--- config.mk ---
export PLATFORM = ihp-sg13g2
export DESIGN_NAME = serial_adder
export DESIGN_NICKNAME = d
export VERILOG_FILES = /design/src/rtl/serial_adder.sv
export SDC_FILE = /design/constraint.sdc
export NUM_CORES = 1
export LEC_CHECK = 0
export BUFFER_PORTS_ARGS = -buffer_cell sg13g2_buf_2
export CORE_ASPECT_RATIO = 0.75
export CORE_MARGIN = 35
export CORE_UTILIZATION = 42
export CTS_CLUSTER_DIAMETER = 60
export DETAILED_ROUTE_END_ITERATION = 7
export SYNTH_ARGS = -nofsm -noshare
export SYNTH_HDL_FRONTEND = slang
export SYNTH_SLANG_ARGS = --single-unit
--- constraint.sdc ---
create_clock -name clk -period 1.9 [get_ports clk]
set_clock_uncertainty 0.1 [all_clocks]
set_input_delay 0.57 -clock clk [delete_from_list [all_inputs] [get_ports clk]]
set_output_delay 0.57 -clock clk [all_outputs]
set_load 0.05 [all_outputs]
--- src/rtl/serial_adder.sv ---
// Bit-serial adder/subtractor: one full-adder cell plus a carry flop, LSB-first,
// WIDTH+1 clock edges from accepted start to the done pulse.
module serial_adder #(
  parameter int WIDTH = 8
) (
  input  logic             clk,
  input  logic             rst_n,
  input  logic             start,
  input  logic [WIDTH-1:0] a,
  input  logic [WIDTH-1:0] b,
  input  logic             sub,
  output logic             busy,
  output logic             done,
  output logic [WIDTH-1:0] sum,
  output logic             carry_out,
  output logic             overflow,
  output logic [1:0]       state_dbg
);

  localparam int CW = (WIDTH > 2) ? $clog2(WIDTH) : 1;
  localparam logic [CW-1:0] LAST = CW'(WIDTH - 1);
  localparam logic [CW-1:0] ONE  = CW'(1);

  typedef enum logic [1:0] {
    IDLE = 2'd0,
    RUN  = 2'd1,
    DONE = 2'd2
  } state_t;

  state_t           state_q, state_d;
  logic [WIDTH-1:0] opa_q, opb_q, res_sr_q;
  logic [CW-1:0]    cnt_q;
  logic             c_q;

  logic accept, last_bit, s_bit, c_next;

  // Handshake: a start is taken on any edge where the unit is not in RUN;
  // requests during RUN are dropped, and done is the single DONE cycle.
  assign accept   = start && (state_q != RUN);
  assign last_bit = (cnt_q == LAST);
  assign s_bit    = opa_q[0] ^ opb_q[0] ^ c_q;
  assign c_next   = (opa_q[0] & opb_q[0]) | (opa_q[0] & c_q) | (opb_q[0] & c_q);

  assign busy      = (state_q == RUN);
  assign done      = (state_q == DONE);
  assign state_dbg = state_q;

  always_comb begin
    state_d = state_q;
    case (state_q)
      IDLE:    if (accept) state_d = RUN;
      RUN:     if (last_bit) state_d = DONE;
      DONE:    state_d = accept ? RUN : IDLE;
      default: state_d = IDLE;
    endcase
  end

  always_ff @(posedge clk or negedge rst_n) begin
    if (!rst_n) state_q <= IDLE;
    else        state_q <= state_d;
  end

  always_ff @(posedge clk or negedge rst_n) begin
    if (!rst_n) begin
      opa_q     <= '0;
      opb_q     <= '0;
      res_sr_q  <= '0;
      cnt_q     <= '0;
      c_q       <= 1'b0;
      sum       <= '0;
      carry_out <= 1'b0;
      overflow  <= 1'b0;
    end else if (accept) begin
      // Subtract is a + ~b + 1: invert b here and seed the carry with 1.
      opa_q <= a;
      opb_q <= sub ? ~b : b;
      c_q   <= sub;
      cnt_q <= '0;
    end else if (state_q == RUN) begin
      opa_q    <= opa_q >> 1;
      opb_q    <= opb_q >> 1;
      c_q      <= c_next;
      cnt_q    <= cnt_q + ONE;
      res_sr_q <= {s_bit, res_sr_q[WIDTH-1:1]};
      if (last_bit) begin
        // c_q still holds the carry into the MSB at this point.
        sum       <= {s_bit, res_sr_q[WIDTH-1:1]};
        carry_out <= c_next;
        overflow  <= c_next ^ c_q;
      end
    end
  end

endmodule
Yosys cells after proc, flatten, opt, wreduce, memory -nomap -nowiden
Cells that the tools add are included.

Bitwise gates (word level): 10. Reductions and logical operators: 6. Equal/unequal tests: 6. Add/subtract/negate cells: 1. Multiplexer cells: 13.

Operator list (count): $mux W8 (5); $not A8 Y8 (1); $mux W3 (2); $pmux W2 S3 (1); $mux W2 (2); $ne A2 B1 Y1 const B (2); $reduce_and A2 Y1 (2); $add A3 B1 Y3 const B (1); $and A1 B1 Y1 (3); $eq A3 B3 Y1 const B (1); $mux W1 (3); $reduce_and A3 Y1 (1); $xor A1 B1 Y1 (3); $eq A2 B1 Y1 const B (1); $eq A2 B2 Y1 const B (1); $logic_not A2 Y1 (1); $ne A2 B2 Y1 const B (1); $or A1 B1 Y1 (2); $reduce_bool A2 Y1 (1); $logic_and A1 B1 Y1 (1); $not A1 Y1 (1).

Flip-flop bits (word level): 40. Input bits: 20. Word-level logic and storage cells: 45.

Longest topological paths before layout
Gate-level depths: netlist (run 1).

Word-level depth: 5. Depth in mapped cells: 6. Gate-level depth less buffers: 4.

Worst setup path after synthesis (run 1)
No wires, ideal clock.

Kind: register to output. Start point: register state_q[1], in the netlist state_dbg[1]. End point: output port busy. Path buffers: 2. Arrival time: 0.779 ns. Setup slack: 0.451 ns. Cell stages (with the launch flop): 5. Cell sequence: dfrbpq_1 -> nand2b_2 -> buf_8 -> inv_2 -> buf_2.

Cells in the longest elaborated chain, start to end: 1.

RTL lines: start: declaration (line 30) `state_t state_q, state_d;`; start signal: assignment (line 60) `else state_q <= state_d;`; $eq A2 B1 Y1 (line 44) `assign busy = (state_q == RUN);`; end: declaration (line 12) `output logic busy,`.

No other way between the ends.

Worst setup path after layout (run 1)
Start point: register state_q[0], in the netlist state_dbg[0]. End point: output port busy.

Same word-level chain as after synthesis.

==> results of run 1 <==
-- where the power goes --
group	internal, mW	switching (mW)
clock network	0.175	0.172
logic	0.447	0.505
registers	1.64	0.154
-- final cells by class --
cell class,instances,area (µm²)
Clock buffer,9,131
Fill cell,419,3620
Clock inverter,1,5.44
Timing Repair Buffer,51,432
Inverter,1,7.26
Sequential cell,39,1910
Multi-Input combinational cell,104,1240
-- cell usage in the layout (no fill, tap or decap) --
cell	count
a21o_1	1
a21oi_1	19
and2_1	1
buf_1	17
buf_2	34
buf_4	9
dfrbpq_1	39
inv_1	1
inv_2	1
mux2_1	28
nand2_1	9
nand2b_1	1
nand2b_2	1
nand3_1	1
nand3b_1	2
nor2_1	10
nor2_2	1
nor2b_1	10
o21ai_1	9
xnor2_1	9
xor2_1	2
-- flip-flops by register name, indices dropped and copies added, names as in the netlist --
register / count
c_q: 1
carry_out: 1
cnt_q: 3
opa_q: 8
opb_q: 8
overflow: 1
res_sr_q: 7
state_dbg: 2
sum: 8
-- through the flow --
stage / worst slack [ps] / total power, mW / instances
final: 414 / 3.09 / 205
after global routing: 341 / 3.24 / 205
after CTS: 378 / 3.13 / 205
after detailed placement: 419 / 2.78 / 195
after global placement: 493 / 2.75 / 195
after floorplan: 451 / 2.56 / 154
-- path summary, 6_finish.rpt --
| kind | endpoint | depth (start not counted) | slack [ps] |
|---|---|---|---|
| worst max-delay path | busy | 3 | 410 |
| worst min-delay path | opa_q[2] | 2 | 180 |
| worst max register to register | sum[0] | 5 | 540 |
| worst min register to register | opa_q[2] | 2 | 180 |
| max in group asynchronous | state_dbg[0] | 3 | 900 |
| min in group asynchronous | sum[2] | 1 | 480 |
-- worst max-delay path: cells and delay by family (launching register included) --
| kind | cells | cell delay, ps |
|---|---|---|
| buf+inv | 2 | 200 |
| flops | 1 | 230 |
| simple gates | 1 | 170 |
-- layer usage --
layer   vias up  GRT usage [%]  routed length [µm]
Metal5        -              0                   0
Metal4        0              0                  19
Metal3        4           5.08                2330
Metal2      537           8.07                3340
Metal1      658              -                   -
-- kinds of logic (layout without fill, tap and decap cells) --
| kind of cell | count (synthesis) | after routing | share of synthesized area (%) |
|---|---|---|---|
| flip-flops | 39 | 39 | 57.9 |
| AO/OA/AOI/OAI | 29 | 29 | 8.09 |
| buffers and inverters | 11 | 62 | 4.46 |
| XOR/XNOR | 11 | 11 | 4.84 |
| multiplexers | 28 | 28 | 15.4 |
| AND/OR/NAND/NOR | 36 | 36 | 9.30 |
==> run_results.csv, run 1 <==
group,metric,value,unit
synthesis,netlist_top_cells_area,"dfrbpq_1, mux2_1, a21oi_1",
clock_tree,cts_buffers,9,
detailed_routing,drtAntennaViolNets,0,
synthesis,syn-cell-area,3300,µm²
clock_tree,tritoncts,"done",
sta,timing_hold_violations_final,0,
synthesis,synth-seq-cells,39,
grt,grt_pass1_vias,1279,
worst_setup_path,cp_cell_sequence,"nand2b_2 -> inv_2 -> buf_2",
synthesis,synth_top_area_share,57.9,%
sta,drv_fanout,0,
clock_tree,clk_pin_slew_worst_paths,40,ps
placed_design,placed_area,3590,µm²
sta,slew_headroom,90.4,%
worst_setup_path,cp-startpoint,"state_dbg[0]",
run_status,status,"complete, no violations",
flow_run,cap_violations,0,
cells_and_area,utilization,50.8,%
clock_tree,post_cts_resized,0,
detailed_routing,post_drt_wl_per_cell,27.7,µm
placed_design,gp_congestion,0.490,
pwr,ir_worst_vdd,0.00423,V
floorplanning,placementRows,19,
pwr,powerDensity,829,nW/µm²
cells_and_area,n_antenna_cell,0,
grt,grt_overflow,0,
sta,tightest_slew,241,ps
clock_tree,cts_sinks,39,
grt,grt_max_degree,9,
floorplanning,io_pins,34,
cells_and_area,area_growth,13.0,%
worst_hold_path,hold_start,"opa_q[3]",
worst_setup_path,crit_arrival,820,ps
worst_hold_path,hold_path_class,"register to register",
clock_tree,cts_max_level,3,
sta,hold_ws,182,ps
synthesis,syn-instance-count,154,
sta,slew_violations,0,
synthesis,synthTopCellsByCount,"dfrbpq_1, mux2_1, a21oi_1, nor2_1, nor2b_1",
sta,fin_crit_sh,78.2,%
sta,fin_tns_setup,0,ps
synthesis,ys_warn_count,1,
clock_tree,hold_buffers,0,
worst_setup_path,slowest_delay,230,ps
worst_setup_path,critPathMaxFanout,8,
floorplanning,core,7340,µm²
detailed_routing,drt_iter0_drc,41,
synthesis,synth_cell_type_count,20,
clock_tree,postCtsSetupRepairBufs,0,
floorplanning,die_w,172,µm
detailed_routing,drc,0,
cells_and_area,fin_area,3730,µm²
floorplanning,die_height,147,µm
detailed_routing,num_vias,1199,
worst_setup_path,reg2reg_from,"state_dbg[0]",
synthesis,synth_area_per_cell,21.4,µm²
floorplanning,initial_core_util,44.9,%
sta,rsz0062_at_grt,"no",
detailed_routing,viasPerCell,5.85,
synthesis,syn_nets,174,
detailed_routing,wl,5.69,mm
detailed_routing,dr.pass1.iters,4,
worst_setup_path,path_class,"register to output port",
pwr,leakagePower,246,nW
cells_and_area,drive_gt1_share,22.4,%
grt,grt_pass1_wl,8.94,mm
sta,min_period,1490,ps
worst_setup_path,required,1230,ps
grt,grt_antenna_before_repair,0,
cells_and_area,fin_nets,226,
clock_tree,clockBufferDepth,2,
placed_design,io_buffer_count,33,
synthesis,synth_top_cell_by_area,"dfrbpq_1",
synthesis,synth_flop_cell,"dfrbpq_1",
worst_setup_path,critPathCaptureType,"output port",
clock_tree,clk_latency,220,ps
synthesis,yosysMostFrequentCell,"dfrbpq_1",
synthesis,ys_seq_area_share,57.9,%
floorplanning,tap_cells,0,
grt,grtUsageTotal,3.22,%
sta,max_freq,673,MHz
floorplanning,die-area,25300,µm²
worst_setup_path,worst_setup_path_start_kind,"register",
sta,setup_viol,0,
worst_setup_path,crit_path_top_delay_cell,"dfrbpq_1",
clock_tree,cts_root_buf,"buf_4",
placed_design,dpl.hpwl,4.60,mm
No activity file was read; power rests on OpenSTA's default activity.
==> run 2, diff against run 1 <==
Settings changed: PLACE_DENSITY set to 0.66.
Clock period 1.9 ns to 1.34 ns, I/O delays scaled along.
==> run 2 against run 1 <==
  * Global-route usage rose by 0.078 points
  * Clock power rose by 44%
  * Non-clock buffer count rose by 8
  * Critical path depth did not move
  * Count of clock-buffer cells in the layout did not move
  * Sequential power rose by 42%
  * Sequential cell count did not move
  * First-iteration DRC count rose by 46%
  * Final cell count rose by 3.9%
  * Total power rose by 44%
  * Cell area rose by 2.0%
  * Die area did not move
==> run_results.csv, run 2 (synthesis gave the netlist of run 1 again) <==
group,metric,value,unit
run_status,status,"complete, no violations",
detailed_routing,drt-metal2-wl,3.28,mm
cells_and_area,final_cell_mix,"dfrbpq_1, buf_2, mux2_1",
clock_tree,clockBufferDepth,2,
floorplanning,io_pins,34,
clock_tree,cts_sinks,39,
floorplanning,core,7340,µm²
grt,grt_pass1_vias,1340,
worst_setup_path,critPathCaptureType,"output port",
placed_design,gp_congestion,0.497,
cells_and_area,utilization,51.8,%
detailed_routing,wl,5.94,mm
floorplanning,initial_core_util,44.9,%
detailed_routing,viasPerCell,5.62,
worst_setup_path,required,840,ps
grt,grt_antenna_before_repair,0,
pwr,switching_share,27.3,%
floorplanning,placementRows,19,
pwr,clockPowerShare,11.2,%
worst_hold_path,hold_path_class,"register to register",
placed_design,dpl.hpwl,4.64,mm
worst_setup_path,slowest_delay,230,ps
detailed_routing,wl_metal3,2.59,mm
detailed_routing,drt_iter0_drc,60,
sta,max_freq,785,MHz
sta,slew_violations,0,
worst_setup_path,reg2reg_from,"state_dbg[0]",
detailed_routing,drc,0,
worst_setup_path,crit_family,"flip-flops",
worst_hold_path,hold_start,"opa_q[1]",
floorplanning,die_height,147,µm
pwr,ir_worst_vdd,0.00611,V
sta,fin_tns_setup,0,ps
clock_tree,cts_root_buf,"buf_4",
worst_setup_path,path_class,"register to output port",
pwr,switchingPower,1.22,mW
worst_setup_path,cp-startpoint,"state_dbg[0]",
pwr,leakagePower,241,nW
pwr,p_comb_share,31.6,%
clock_tree,cts_buffers,9,
sta,min_period,1270,ps
pwr,p_int,3.23,mW
sta,timing_hold_violations_final,0,
clock_tree,tritoncts,"done",
detailed_routing,num_vias,1197,
worst_setup_path,crit_path_top_delay_cell,"dfrbpq_1",
floorplanning,tap_cells,0,
detailed_routing,dr.pass1.iters,4,
floorplanning,die_w,172,µm
sta,drv_fanout,0,
cells_and_area,area_growth,15.2,%
pwr,seqPwrFrac,57.1,%
cells_and_area,largestRegisters,"opa_q x8, opb_q x8, sum x8",
placed_design,dpl.cell_count,198,
grt,grt_overflow,0,
detailed_routing,post_drt_wl_per_cell,27.9,µm
pwr,powerDensity,1170,nW/µm²
worst_setup_path,worst_setup_path_start_kind,"register",
placed_design,io_buffer_count,33,
flow_run,cap_violations,0,
cells_and_area,fin_nets,234,
sta,tightest_slew,225,ps
grt,grt_max_degree,9,
detailed_routing,wl_metal4,66,µm
grt,grtUsageTotal,3.30,%
worst_setup_path,cp.buffers_inverters,2,
sta,fin_crit_sh,95.0,%
clock_tree,hold_buffers,0,
worst_setup_path,crit_arrival,770,ps
cells_and_area,final_common_cell,"dfrbpq_1",
clock_tree,clk_latency,220,ps
clock_tree,cts_max_level,3,
worst_setup_path,cp_cell_sequence,"nand2b_2 -> inv_2 -> buf_2",
cells_and_area,drive_gt1_share,22.1,%
clock_tree,clk_pin_slew_worst_paths,40,ps
cells_and_area,final_cells,213,
cells_and_area,n_antenna_cell,0,
floorplanning,die-area,25300,µm²
sta,slew_headroom,91.0,%
worst_setup_path,critPathMaxFanout,6,
detailed_routing,drtAntennaViolNets,0,
sta,setup_viol,0,
grt,grt_pass1_wl,9.10,mm
## run 2: stage by stage
stage	setup slack, ps	hold WS (ps)	power (mW)	cell area [µm²]
2_1_floorplan	58.8	160	3.63	3300
3_3_place_gp	204	169	3.90	3630
3_5_place_dp	104	172	3.95	3630
4_1_cts	6.64	183	4.46	3760
5_1_grt	-4.32	206	4.66	3800
6_report	66.7	181	4.45	3800
## run 2: metal layers
metal | track usage, % | share of wire (%)
Metal2 | 8.19 | 55
Metal3 | 5.26 | 44
Metal4 | 0 | 1.1
Metal5 | 0 | 0
## run 2: layout make-up
cell class	count	area, µm²
fillers	419	3540
inverters	1	7.26
multi-input cells	104	1240
clock buffers	9	131
repair buffers	59	506
flip-flops and latches	39	1910
clock inverters	1	5.44
## run 2: worst reg2reg max path: stages (launching register included)
cell and delay [ps]:
dfrbpq_1 230, nand2b_2 120, buf_1 100, nor2_2 160
buf_2 180, mux2_1 190
## run 2: path summary, 6_finish.rpt
| path | end | slack [ps] | cells past startpoint |
|---|---|---|---|
| max | busy | 70 | 3 |
| min | opa_q[0] | 180 | 2 |
| max reg2reg | sum[3] | 150 | 5 |
| min reg2reg | opa_q[0] | 180 | 2 |
| max in group asynchronous | sum[1] | 520 | 2 |
| min in group asynchronous | sum[2] | 320 | 1 |
## run 2: power groups by stage
stage	clock [mW]	combinational (mW)	sequential [mW]
floorplan	0	0.871	2.76
global placement	0	1.36	2.54
detailed placement	0	1.39	2.56
CTS	0.516	1.40	2.55
global route	0.553	1.52	2.59
finish	0.500	1.41	2.54
## run 2: timing repair
action                     in CTS  in global routing
gates resized for setup         0                  0
setup endpoints to repair       0                  1
setup buffers                   0                  5
==> run 3, diff against run 2 <==
--- a/config.mk
+++ b/config.mk
@@ -16,2 +16,3 @@
 export SYNTH_HDL_FRONTEND = slang
 export SYNTH_SLANG_ARGS = --single-unit
+export TNS_END_PERCENT = 5
==> constraint.sdc (replaced) <==
create_clock -name clk -period 1.34 [get_ports clk]
set_clock_uncertainty 0.1 [all_clocks]
set_input_delay 0.134 -clock clk [delete_from_list [all_inputs] [get_ports clk]]
set_output_delay 0.134 -clock clk [all_outputs]
set_load 0.05 [all_outputs]
==> run 3 against run 2 <==
  * Utilization is 0.74 points lower
  * Sequential cell count stayed put
  * Total power is 1.1% lower
  * Routed wire length is 3.8% lower
==> run_results.csv, run 3 (synthesis gave the netlist of run 1 again) <==
group,metric,value,unit
cells_and_area,nFillCells,416,
grt,grt_overflow,0,
grt,grt_pass1_vias,1298,
pwr,powerDensity,1170,nW/µm²
placed_design,io_buffer_count,33,
clock_tree,cts_sinks,39,
pwr,leakagePower,246,nW
clock_tree,postCtsSetupRepairBufs,0,
placed_design,pre_cts_slack,216,ps
clock_tree,post_cts_resized,0,
pwr,p_comb_share,31.2,%
sta,setup_viol,0,
cells_and_area,final_cell_mix,"dfrbpq_1, buf_2, mux2_1",
sta,hold_ws,18.8,ps
floorplanning,tap_cells,0,
detailed_routing,drtAntennaViolNets,0,
worst_setup_path,critPathCaptureType,"output port",
pwr,clockPowerShare,11.3,%
sta,fin_tns_setup,0,ps
worst_setup_path,required,1110,ps
detailed_routing,num_vias,1211,
cells_and_area,largestRegisters,"opa_q x8, opb_q x8, sum x8",
cells_and_area,fin_area,3750,µm²
detailed_routing,wl,5.72,mm
clock_tree,tritoncts,"done",
sta,timing_hold_violations_final,0,
detailed_routing,viasPerCell,5.88,
cells_and_area,n_antenna_cell,0,
flow_run,cap_violations,0,
worst_setup_path,crit_arrival,970,ps
grt,grtUsageTotal,3.15,%
pwr,p_int,3.21,mW
sta,drv_fanout,0,
floorplanning,die_w,172,µm
floorplanning,die_height,147,µm
pwr,switching_share,27.0,%
pwr,power,4.40,mW
clock_tree,clk_latency,220,ps
cells_and_area,fin_nets,227,
worst_setup_path,cp.buffers_inverters,3,
worst_setup_path,crit_path_top_delay_cell,"dfrbpq_1",
clock_tree,cts_max_level,3,
grt,grt.metal4_usage,0,%
pwr,switchingPower,1.19,mW
sta,tightest_slew,234,ps
sta,slew_headroom,90.7,%
detailed_routing,post_drt_wl_per_cell,27.8,µm
cells_and_area,utilization,51.0,%
grt,globalRoutemetal3Util,5.05,%
cells_and_area,drive_gt1_share,23.3,%
clock_tree,clk_pin_slew_worst_paths,40,ps
detailed_routing,dr.pass1.iters,4,
grt,grt.busiest_layer,"Metal2",
grt,grt_max_degree,9,
clock_tree,cts_root_buf,"buf_4",
detailed_routing,drt_iter0_drc,91,
worst_setup_path,crit_family,"buffers and inverters",
grt,grt_pass1_wl,8.58,mm
placed_design,dpl.cell_count,195,
placed_design,dpl.hpwl,4.60,mm
worst_hold_path,hold_path_class,"input port to register",
worst_setup_path,worst_setup_path_start_kind,"register",
sta,max_freq,827,MHz
detailed_routing,drc,0,
floorplanning,core,7340,µm²
grt,grt_antenna_before_repair,0,
floorplanning,initial_core_util,44.9,%
floorplanning,placementRows,19,
sta,fin_crit_sh,90.2,%
cells_and_area,final_common_cell,"dfrbpq_1",
clock_tree,clockBufferDepth,2,
sta,setup_ws,131,ps
placed_design,placed_area,3590,µm²
cells_and_area,area_growth,13.6,%
clock_tree,hold_buffers,1,
worst_setup_path,cp_cell_sequence,"nand2b_2 -> inv_2 -> buf_2 -> buf_2",
worst_setup_path,path_class,"register to output port",
clock_tree,cts_buffers,9,
worst_setup_path,slowest_delay,190,ps
pwr,seqPwrFrac,57.6,%
sta,rsz0062_at_grt,"no",
worst_setup_path,critPathMostFrequentCell,"buf_2",
sta,slew_violations,0,
floorplanning,die-area,25300,µm²
cells_and_area,regArea,1910,µm²
grt,use_metal2,7.79,%
run_status,status,"complete, no violations",
placed_design,gp_congestion,0.496,
sta,min_period,1210,ps
cells_and_area,final_cells,206,
cells_and_area,multi_input_area,1240,µm²
pwr,ir_worst_vdd,0.00689,V
floorplanning,io_pins,34,
worst_setup_path,critPathMaxFanout,8,
## run 3: area by class of cell
| class | count | area share [%] |
|---|---|---|
| Clock buffer | 9 | 3.49 |
| Clock inverter | 1 | 0.145 |
| Inverter | 1 | 0.194 |
| Multi-Input combinational cell | 104 | 33.1 |
| Sequential cell | 39 | 51.0 |
| Timing Repair Buffer | 52 | 12.1 |
## run 3: metal layers
metal | routed length, µm | vias to the layer above
Metal5 | 0 | -
Metal4 | 56 | 0
Metal3 | 2500 | 12
Metal2 | 3160 | 539
Metal1 | - | 660
## run 3: worst paths after layout
kind,start,end,slack (ps),depth (start not counted)
max in group asynchronous,rst_n,opb_q[0],790,2
min,a[2],opa_q[2],20,3
max,state_dbg[1],busy,130,4
max reg2reg,state_dbg[1],opa_q[6],220,6
min reg2reg,opa_q[3],opa_q[2],190,2
min in group asynchronous,rst_n,opb_q[7],40,1
## run 3: worst register-to-register path, delay by kind of cell (launching register included)
kind	cells	stage delay [ps]
DFF	1	190
buffers and inverters	3	400
and+or+nand+nor	2	260
AOI/OAI and AO/OA	1	50
## run 3: power groups by stage
stage               clock (mW)  sequential (mW)  combinational [mW]
global route             0.551             2.58                1.47
floorplan                    0             2.76               0.871
CTS                      0.513             2.54                1.39
detailed placement           0             2.56                1.38
finish                   0.495             2.53                1.37
global placement             0             2.54                1.35
